<file path="src/rtl/regfile_wb_arbiter.sv">
// Round-robin owner of the register bank write port, with optional zero sweep after reset.
// Optional WB_STATS_EN adds saturating write/drop counters (stat_writes, stat_drops).
module regfile_wb_arbiter #(
    parameter int NREQ       = 3,
    parameter bit INIT_SWEEP = 1'b1
) (
    input  logic                 clock,
    input  logic                 reset,
    input  logic [NREQ-1:0]      req_valid,
    input  logic [5*NREQ-1:0]    req_addr,
    input  logic [32*NREQ-1:0]   req_data,
    output logic [NREQ-1:0]      req_ready,
    output logic [4:0]           WriteAddr,
    output logic [31:0]          WriteData,
    output logic                 RegWrite,
    output logic                 init_done,
    output logic                 zero_drop,
    output logic                 dbg_state_o
`ifdef WB_STATS_EN
    ,
    output logic [15:0]          stat_writes,
    output logic [15:0]          stat_drops
`endif
);

    localparam int RRW = (NREQ > 2) ? 2 : 1;

    typedef enum logic {ST_INIT = 1'b0, ST_RUN = 1'b1} state_t;

    state_t         state_q;
    logic [4:0]     cnt_q;
    logic [RRW-1:0] rr_q;
    logic [4:0]     waddr_q;
    logic [31:0]    wdata_q;
    logic           regwrite_q;
    logic           init_done_q;
    logic           zero_drop_q;
`ifdef WB_STATS_EN
    logic [15:0]    stat_writes_q;
    logic [15:0]    stat_drops_q;
`endif

    logic           grant_any;
    logic [RRW-1:0] grant_idx;
    logic [RRW-1:0] idx;
    int             slot;
    logic [4:0]     sel_addr;
    logic [31:0]    sel_data;

    // Handshake: a transfer happens on a rising edge where req_valid[i] && req_ready[i];
    // a requester keeps valid/addr/data stable until it sees ready, and ready never waits on anything
    // but valid, rr_q and state_q.
    always_comb begin
        grant_any = 1'b0;
        grant_idx = '0;
        idx       = '0;
        slot      = 0;
        req_ready = '0;
        if (state_q == ST_RUN) begin
            for (int k = 0; k < NREQ; k++) begin
                slot = int'(rr_q) + k;
                if (slot >= NREQ) slot = slot - NREQ;
                idx = slot[RRW-1:0];
                if (!grant_any && req_valid[idx]) begin
                    grant_any = 1'b1;
                    grant_idx = idx;
                end
            end
        end
        if (grant_any) req_ready[grant_idx] = 1'b1;
        sel_addr = req_addr[grant_idx*5 +: 5];
        sel_data = req_data[grant_idx*32 +: 32];
    end

    always_ff @(posedge clock) begin
        if (!reset) begin
            state_q     <= INIT_SWEEP ? ST_INIT : ST_RUN;
            cnt_q       <= 5'd1;
            rr_q        <= '0;
            waddr_q     <= '0;
            wdata_q     <= '0;
            regwrite_q  <= 1'b0;
            zero_drop_q <= 1'b0;
            init_done_q <= !INIT_SWEEP;
`ifdef WB_STATS_EN
            stat_writes_q <= '0;
            stat_drops_q  <= '0;
`endif
        end else if (state_q == ST_INIT) begin
            regwrite_q  <= 1'b1;
            waddr_q     <= cnt_q;
            wdata_q     <= '0;
            zero_drop_q <= 1'b0;
            // The counter parks at 31 so it never wraps back into register 0.
            if (cnt_q == 5'd31) begin
                state_q     <= ST_RUN;
                init_done_q <= 1'b1;
            end else begin
                cnt_q <= cnt_q + 5'd1;
            end
        end else begin
            regwrite_q  <= 1'b0;
            zero_drop_q <= 1'b0;
            if (grant_any) begin
                if (grant_idx == RRW'(NREQ - 1)) rr_q <= '0;
                else                             rr_q <= grant_idx + 1'b1;
                if (sel_addr != 5'd0) begin
                    regwrite_q <= 1'b1;
                    waddr_q    <= sel_addr;
                    wdata_q    <= sel_data;
`ifdef WB_STATS_EN
                    if (stat_writes_q != 16'hFFFF) stat_writes_q <= stat_writes_q + 16'd1;
`endif
                end else begin
                    zero_drop_q <= 1'b1;
`ifdef WB_STATS_EN
                    if (stat_drops_q != 16'hFFFF) stat_drops_q <= stat_drops_q + 16'd1;
`endif
                end
            end
        end
    end

    assign WriteAddr   = waddr_q;
    assign WriteData   = wdata_q;
    assign RegWrite    = regwrite_q;
    assign init_done   = init_done_q;
    assign zero_drop   = zero_drop_q;
    assign dbg_state_o = (state_q == ST_RUN);
`ifdef WB_STATS_EN
    assign stat_writes = stat_writes_q;
    assign stat_drops  = stat_drops_q;
`endif

endmodule

</file>
<file path="config.mk">
export PLATFORM = asap7
export DESIGN_NAME = regfile_wb_arbiter
export DESIGN_NICKNAME = d
export VERILOG_FILES = /design/src/rtl/regfile_wb_arbiter.sv
export SDC_FILE = /design/constraint.sdc
export NUM_CORES = 1
export LEC_CHECK = 0
export BUFFER_PORTS_ARGS = -buffer_cell BUFx4_ASAP7_75t_R
export CORE_ASPECT_RATIO = 1.75
export CORE_MARGIN = 1
export CORE_UTILIZATION = 54
export CORNER = TC
export DETAILED_ROUTE_END_ITERATION = 10
export HOLD_SLACK_MARGIN = 2.0
export PLACE_DENSITY = 0.87
export SLEW_MARGIN = 10
export SYNTH_ARGS = -nofsm -noshare
export SYNTH_HDL_FRONTEND = slang
export SYNTH_SLANG_ARGS = --single-unit
</file>
<file path="constraint.sdc">
# times in ps, capacitances in fF
create_clock -name clock -period 385 [get_ports clock]
set_input_delay 38.5 -clock clock [delete_from_list [all_inputs] [get_ports clock]]
set_output_delay 38.5 -clock clock [all_outputs]
set_load 2 [all_outputs]
</file>
==> results.json, run 1 <==
{
  "status": "finished, final reports clean",
  "synthTopCellsByCount": "INVx1 (50), DFFHQNx1 (48), BUFx2 (45)",
  "drive_gt1_share_pct": 44.36,
  "wl_per_cell_um": 2.401,
  "ys_async_sr_fraction_pct": 0,
  "clock-sinks": 48,
  "critPathArrivalTime_ps": 333,
  "hold_violations": 0,
  "core_area_sq_um": 121.2,
  "p_leak_nw": 81.00,
  "drc": 0,
  "fmax_mhz": 2689,
  "grt_overflow_total": 0,
  "grt_pass1_wl_um": 2893,
  "io_buffers": 159,
  "insertion_delay_ps": 60,
  "cts_root_buf": "BUFx4",
  "synth_area_leader_cell": "DFFHQNx1",
  "drv_cap": 0,
  "synth_comb_area_leader": "compound AO/OA/AOI/OAI gates",
  "ant_nets": 0,
  "fillers": 644,
  "synth_nets": 647,
  "drt_first_pass_iters": 4,
  "synth_xor_area_share_pct": 0.2412,
  "period_share_pct": 96.59,
  "required_ps": 347,
  "ys.warnings.count": 1,
  "synth_area_sq_um": 66.50,
  "yosysTopAreaCellShare_pct": 21.05,
  "synth_cells": 531,
  "crit_fanout": 19,
  "num_io_pins": 160,
  "numCtsBuffers": 5,
  "wl_um": 1856,
  "max_slew_margin_pct": 63.33,
  "setup_violations": 0,
  "dieHeight_um": 16.68,
  "power_density_mw_per_mm2": 3861,
  "vias_per_cell": 7.823,
  "worstSetupEndpointType": "primary output",
  "vias": 6047,
  "synth_cell_types": 34,
  "ys.flop_type": "DFFHQNx1",
  "hold_depth": 2,
  "die_x_um": 10.39,
  "syn_area_per_cell_sq_um": 0.1252,
  "dieArea_sq_um": 173.3,
  "antenna_cells": 0,
  "ys_seq_area_share_pct": 21.05,
  "rr_worst_depth": 9,
  "drtIter0Drc": 152,
  "synth-simple-area-share_pct": 17.83,
  "cts_hold_buffers": 0,
  "grtUsageTotal_pct": 12.87,
  "grt_pass1_vias": 5873,
  "fin_skew_ps": 4.393,
  "fin_area_sq_um": 84.64,
  "synth_fa_ha_area_share_pct": 0,
  "clockBufferDepth": 2,
  "path_class": "reg -> out",
  "grt_max_degree": 34,
  "peakVddDrop_uv": 2251,
  "startpoint_type": "flop",
  "rows": 54,
  "h-tree-depth": 2,
  "hp-class": "in -> reg",
  "rsz0062_at_grt": "no",
  "tightest_slew_ps": 117.4,
  "initial_core_util_pct": 54.85,
  "synth.most_common_cell": "INVx1",
  "area_delta_synth_final_pct": 27.28,
  "final_max_slew_viol_count": 0,
  "cts.clk_slew.worst_paths_ps": 32,
  "synth_compound_area_share_pct": 49.70,
  "min_period_ps": 371.9,
  "synth-seq-cells": 48,
  "synthTopCellsByArea": "DFFHQNx1 (21%), OA31x2 (11%), AOI211x1 (8.4%)",
  "setup_tns_ps": 0,
  "postPlaceCellArea_sq_um": 83.34,
  "place_congestion": 0.5786,
  "dpl.hpwl_um": 1406,
  "tritoncts": "built",
  "final_nets": 780
}
[critical path, cell delays in order, from the launching register on]
cell and delay [ps]:
DFFHQNx1 70, INVx2 21, OR3x1 33, AO21x2 42
INVx3 28, BUFx6f 32, BUFx4 36
[cell usage in the layout (no fill, tap or decap), types with 5 or more instances in the layout]
master	n
NOR2x1	38
AO32x1	5
AO22x2	6
AND2x2	5
INVx1	49
OA211x2	36
AO221x1	36
AOI21x1	38
AO21x1	35
AND3x1	7
DFFHQNx1	48
OR3x1	35
OR2x2	7
BUFx3	26
BUFx4	164
NAND2x1	37
OA31x2	32
AOI211x1	32
[final timing paths]
kind | start | to | slack, ps
worst max-delay path | rr_q[1] | req_ready[2] | 13
worst min-delay path | reset | cnt_q[0] | 4
worst max register to register | rr_q[0] | WriteData[15] | 21
worst min register to register | init_done | init_done | 53
[timing repair]
item / 4_1_cts / 5_1_grt
setup buffers: 1 / 0
setup endpoints to repair: 1 / 1
pin swaps: 0 / 0
resized for setup: 1 / 2
[where the power goes]
group	internal, mW	switching, mW
sequential	0.149	0.00166
clock	0.0525	0.0558
combinational	0.0396	0.0284
total	0.241	0.0858
[stage by stage]
step	instances	hold WS (ps)	power (mW)	worst slack [ps]	util, %
finish	773	4.485	0.3268	13.11	69.81
global route	773	2.732	0.3328	2.234	69.81
CTS	773	3.297	0.3258	4.631	69.77
detailed placement	764	53.58	0.2244	23.09	68.74
global placement	764	53.64	0.2239	31.83	68.74
floorplan	531	51.94	0.1864	42.07	-
[area by class of cell]
cell class                      instances  area [sq um]  share of cell area (%)
Clock buffer                            6        0.9477                   1.120
Clock inverter                          2        0.1895                  0.2239
Timing Repair Buffer                  188         18.94                   22.38
Multi-Input combinational cell        369         45.07                   53.25
Sequential cell                        48         14.00                   16.54
Inverter                               52         2.347                   2.773
Tap cell                              108         3.149                   3.721
[state kept, by name (all words and copies together) (netlist names)]
register	count
RegWrite	1
WriteAddr	5
WriteData	32
cnt_q	5
dbg_state_o	1
init_done	1
rr_q	2
zero_drop	1
[kinds of logic (layout without fill, tap and decap cells)]
group / after synthesis / after routing
and+or+nand+nor: 134 / 134
buffers and inverters: 114 / 248
AOI/OAI and AO/OA: 234 / 234
DFF: 48 / 48
xor gates and xnor gates: 1 / 1
[layer usage]
layer  routed length (um)  track usage [%]
M7                      1                0
M6                      0                0
M5                    160            7.113
M4                    216            3.312
M3                    968            28.26
M2                    509            23.60
(Power assumes the default switching activity.)
==> run 2: changes to the inputs <==
CORE_UTILIZATION = 49   (was 54)
PLACE_DENSITY = 0.83   (was 0.87)
clock period = 303 ps   (was 385 ps; I/O delays follow)
==> results.json, run 2 (same netlist as run 1, synthesis figures left out) <==
{
  "switching_power_mw": 0.1068,
  "peakVddDrop_uv": 2128,
  "cts_root_buf": "BUFx4",
  "violations": "setup timing",
  "status": "finished, violations left",
  "critPathArrivalTime_ps": 386,
  "p_total_mw": 0.4338,
  "core_area_sq_um": 132.3,
  "register_area_sq_um": 14.01,
  "max_slew_margin_pct": 74.80,
  "dieHeight_um": 17.41,
  "whs_ps": 12.54,
  "dpl.hpwl_um": 1474,
  "antenna_cells": 0,
  "final_nets": 834,
  "period_share_pct": 112.5,
  "final_max_slew_viol_count": 0,
  "tritoncts": "built",
  "path_class": "reg -> reg",
  "numCtsBuffers": 5,
  "vias_per_cell": 7.592,
  "place_congestion": 0.5852,
  "fin_area_sq_um": 92.25,
  "grt_max_degree": 37,
  "clockBufferDepth": 2,
  "io_buffers": 159,
  "rsz0062_at_grt": "yes",
  "cts.clk_slew.worst_paths_ps": 29,
  "intPower_mw": 0.3269,
  "power_density_mw_per_mm2": 4703,
  "p_comb_share_pct": 22.7,
  "largest_reg_flops": 32,
  "tightest_slew_ps": 80.65,
  "required_ps": 348,
  "fmax_mhz": 2933,
  "initial_core_util_pct": 50.28,
  "insertion_delay_ps": 59,
  "area_delta_synth_final_pct": 38.72,
  "fin_skew_ps": 3.556,
  "ant_nets": 0,
  "hp-class": "in -> reg",
  "min_period_ps": 341.0,
  "setup_tns_ps": -1279,
  "grtUsageTotal_pct": 12.69,
  "drc": 0,
  "clkPwrFrac_pct": 33.2,
  "wl_m4_um": 206,
  "fillers": 671,
  "dp_slack_ps": -20.03,
  "grt_pass1_vias": 6066,
  "setup_violations": 40,
  "m3_length_um": 1091,
  "drt_first_pass_iters": 5,
  "dp.cells": 795,
  "most-common-layout-cells": "BUFx4 (164), DFFHQNx1 (47), INVx1 (47), BUFx3 (42)",
  "crit_fanout": 18,
  "p_leak_nw": 97.59,
  "h-tree-depth": 2,
  "postPlaceCellArea_sq_um": 87.00,
  "top_layer_used": "M6",
  "dieArea_sq_um": 188.1,
  "drv_cap": 0,
  "multi_input_area_sq_um": 45.14,
  "hold_violations": 0,
  "clock-sinks": 48,
  "cp_common_cell": "BUFx6f",
  "final_core_util_pct": 69.74,
  "num_io_pins": 160,
  "crit_chain": "BUFx3 -> OA211x2 -> OAI21x1 -> BUFx3 -> BUFx6f -> AO211x2 -> BUFx6f -> AOI22x1 -> BUFx6f -> AO21x1 -> AOI21x1",
  "wl_um": 2018,
  "rows": 56,
  "final_cells": 831,
  "cp_slowest_cell": "DFFHQNx1",
  "grt_overflow_total": 0,
  "grt_pass1_wl_um": 3017,
  "slowest_delay_ps": 59,
  "die_x_um": 10.81,
  "drive_gt1_share_pct": 49.10,
  "worst_slack_ps": -38.00,
  "worstSetupEndpointType": "flop",
  "final_common_cell": "BUFx4",
  "wl_per_cell_um": 2.428,
  "wl_m2_um": 542,
  "vias": 6309,
  "drtIter0Drc": 230,
  "startpoint_type": "flop",
  "p_seq_share_pct": 44.1,
  "power.share.switching_pct": 24.63
}
## run 2: critical path, delay by kind of cell, from the launching register on
kind,cells,cell delay [ps]
AO/OA/AOI/OAI,6,142
buffers and inverters,5,121
flip-flops,1,59
## run 2: layout make-up
type	count	share of cell area (%)
Multi-Input combinational cell	369	48.93
Timing Repair inverter	1	0.06322
Timing Repair Buffer	241	28.32
Sequential cell	48	15.19
Tap cell	112	3.540
Clock buffer	7	1.249
Inverter	52	2.624
Clock inverter	1	0.07903
## run 2: metal layers
metal	vias up	GRT usage, %
M7	-	0
M6	0	0
M5	2	6.261
M4	151	2.478
M3	544	28.95
M2	3275	23.27
M1	2337	-
## run 2: power groups by stage
stage	Clock (mW)	Combinational, mW	Sequential (mW)
after global routing	0.148	0.101	0.191
after detailed placement	0	0.0909	0.200
after CTS	0.143	0.0979	0.191
after global placement	0	0.0900	0.199
after floorplan	0	0.0379	0.199
final	0.144	0.0987	0.191
## run 2: worst paths after layout
kind / start / slack, ps / to / cells past startpoint
max reg2reg: rr_q[1] / -38 / WriteData[4] / 11
min: reset / 13 / cnt_q[0] / 3
max: rr_q[1] / -38 / WriteData[4] / 11
min reg2reg: init_done / 54 / init_done / 1
## run 2: timing repair
item                                    in CTS  in global routing
hold buffers                                 1                  0
hold endpoints to repair                     1                  0
gates resized for setup                     37                  9
setup buffers                               12                  5
endpoints found under the setup margin      42                 42
gates cloned                                 8                  3
pin swaps                                   37                  5
==> run 3: changes to the inputs <==
TNS_END_PERCENT = 50   (was not set)
==> results.json, run 3 (same netlist as run 1, synthesis figures left out) <==
{
  "status": "finished, violations left",
  "violations": "setup timing",
  "top_layer_used": "M5",
  "rows": 56,
  "wl_per_cell_um": 2.358,
  "path_class": "reg -> reg",
  "wl_um": 1912,
  "vias_per_cell": 7.646,
  "crit_chain": "INVx2 -> OR3x1 -> AO21x2 -> BUFx6f -> OR2x2 -> AO22x2 -> BUFx6f -> OA31x2 -> AOI21x1",
  "final_cells": 811,
  "period_share_pct": 108.4,
  "peakVddDrop_uv": 2212,
  "crit_fanout": 12,
  "max_slew_margin_pct": 62.96,
  "drive_gt1_share_pct": 47.50,
  "drt_first_pass_iters": 4,
  "cp_common_cell": "BUFx6f",
  "dieHeight_um": 17.41,
  "final_nets": 814,
  "whs_ps": 13.19,
  "worstSetupEndpointType": "flop",
  "place_congestion": 0.5691,
  "h-tree-depth": 2,
  "setup_tns_ps": -742.1,
  "power_density_mw_per_mm2": 4802,
  "wl_m4_um": 218,
  "die_x_um": 10.81,
  "m3_length_um": 1005,
  "num_io_pins": 160,
  "required_ps": 349,
  "worst_slack_ps": -25.43,
  "drc": 0,
  "clkPwrFrac_pct": 34.1,
  "antenna_cells": 0,
  "fin_skew_ps": 3.988,
  "rsz0062_at_grt": "yes",
  "cts.clk_slew.worst_paths_ps": 29,
  "vias": 6201,
  "grt_pass1_wl_um": 2952,
  "insertion_delay_ps": 60,
  "hp-class": "in -> reg",
  "drv_cap": 0,
  "wl_m2_um": 516,
  "dp.cells": 794,
  "clock-sinks": 48,
  "io_buffers": 159,
  "switching_power_mw": 0.1070,
  "initial_core_util_pct": 50.28,
  "dp_slack_ps": -20.91,
  "p_leak_nw": 92.01,
  "startpoint_type": "flop",
  "p_total_mw": 0.4310,
  "grt_overflow_total": 0,
  "min_period_ps": 328.4,
  "fillers": 654,
  "most-common-layout-cells": "BUFx4 (162), DFFHQNx1 (47), INVx1 (47), AOI21x1 (38), NOR2x1 (38)",
  "grtUsageTotal_pct": 12.44,
  "fmax_mhz": 3045,
  "grt_max_degree": 39,
  "cts_root_buf": "BUFx4",
  "ant_nets": 0,
  "largest_reg_flops": 32,
  "postPlaceCellArea_sq_um": 86.85,
  "hold_violations": 0,
  "tritoncts": "built",
  "setup_violations": 39,
  "intPower_mw": 0.3238,
  "p_seq_share_pct": 44.4,
  "final_max_slew_viol_count": 0,
  "dpl.hpwl_um": 1473,
  "drtIter0Drc": 232,
  "power.share.switching_pct": 24.83,
  "p_comb_share_pct": 21.5,
  "numCtsBuffers": 5,
  "dieArea_sq_um": 188.1,
  "tightest_slew_ps": 118.5,
  "core_area_sq_um": 132.3,
  "slowest_delay_ps": 70,
  "grt_pass1_vias": 6060,
  "critPathArrivalTime_ps": 375,
  "fin_area_sq_um": 89.75,
  "area_delta_synth_final_pct": 34.97,
  "clockBufferDepth": 2,
  "final_core_util_pct": 67.86,
  "final_common_cell": "BUFx4",
  "cp_slowest_cell": "DFFHQNx1"
}
## run 3: cell types whose count changed in the layout (fill, tap and decap cells not counted), moves of 2 or more
cell and change:
BUFx3 -6, BUFx4 -2, BUFx12f -2, BUFx6f -10, INVx3 -2
## run 3: metal layers
metal,global-route usage [%],vias to the layer above
M6,0,0
M2,23.09,3235
M3,27.10,523
M5,6.761,0
M1,-,2297
M4,3.253,146
M7,0,-
## run 3: final cells by class
| cell class | count | area (sq um) | share of cell area [%] |
|---|---|---|---|
| Clock buffer | 7 | 1.152 | 1.283 |
| Clock inverter | 1 | 0.3208 | 0.3574 |
| Inverter | 52 | 2.406 | 2.680 |
| Multi-Input combinational cell | 369 | 45.07 | 50.21 |
| Sequential cell | 48 | 14.01 | 15.61 |
| Tap cell | 112 | 3.266 | 3.639 |
| Timing Repair Buffer | 222 | 23.53 | 26.22 |
## run 3: what timing repair did
action,CTS,global route
hold buffers,1,0
pin swaps,4,1
setup buffers,6,2
setup endpoints to repair,41,41
gates resized for setup,13,4
endpoints found under the hold margin,1,0
## run 3: final timing paths
path	end	cells after the start	from	slack, ps
max	WriteData[31]	9	rr_q[1]	-25
min	cnt_q[0]	3	reset	13
max reg2reg	WriteData[31]	9	rr_q[1]	-25
min reg2reg	init_done	1	init_done	53
## run 3: power by group through the flow
stage,registers (mW),logic (mW),clock network [mW]
global placement,0.199,0.0899,0
CTS,0.191,0.0916,0.147
floorplan,0.199,0.0378,0
global route,0.191,0.0955,0.153
finish,0.191,0.0925,0.147
detailed placement,0.200,0.0906,0
## run 3: worst max-delay path, delay by kind of cell (launching register included)
kind | cells | cell delay [ps]
AOI/OAI and AO/OA | 4 | 109
DFF | 1 | 70
buffers and inverters | 3 | 68
and+or+nand+nor | 2 | 60
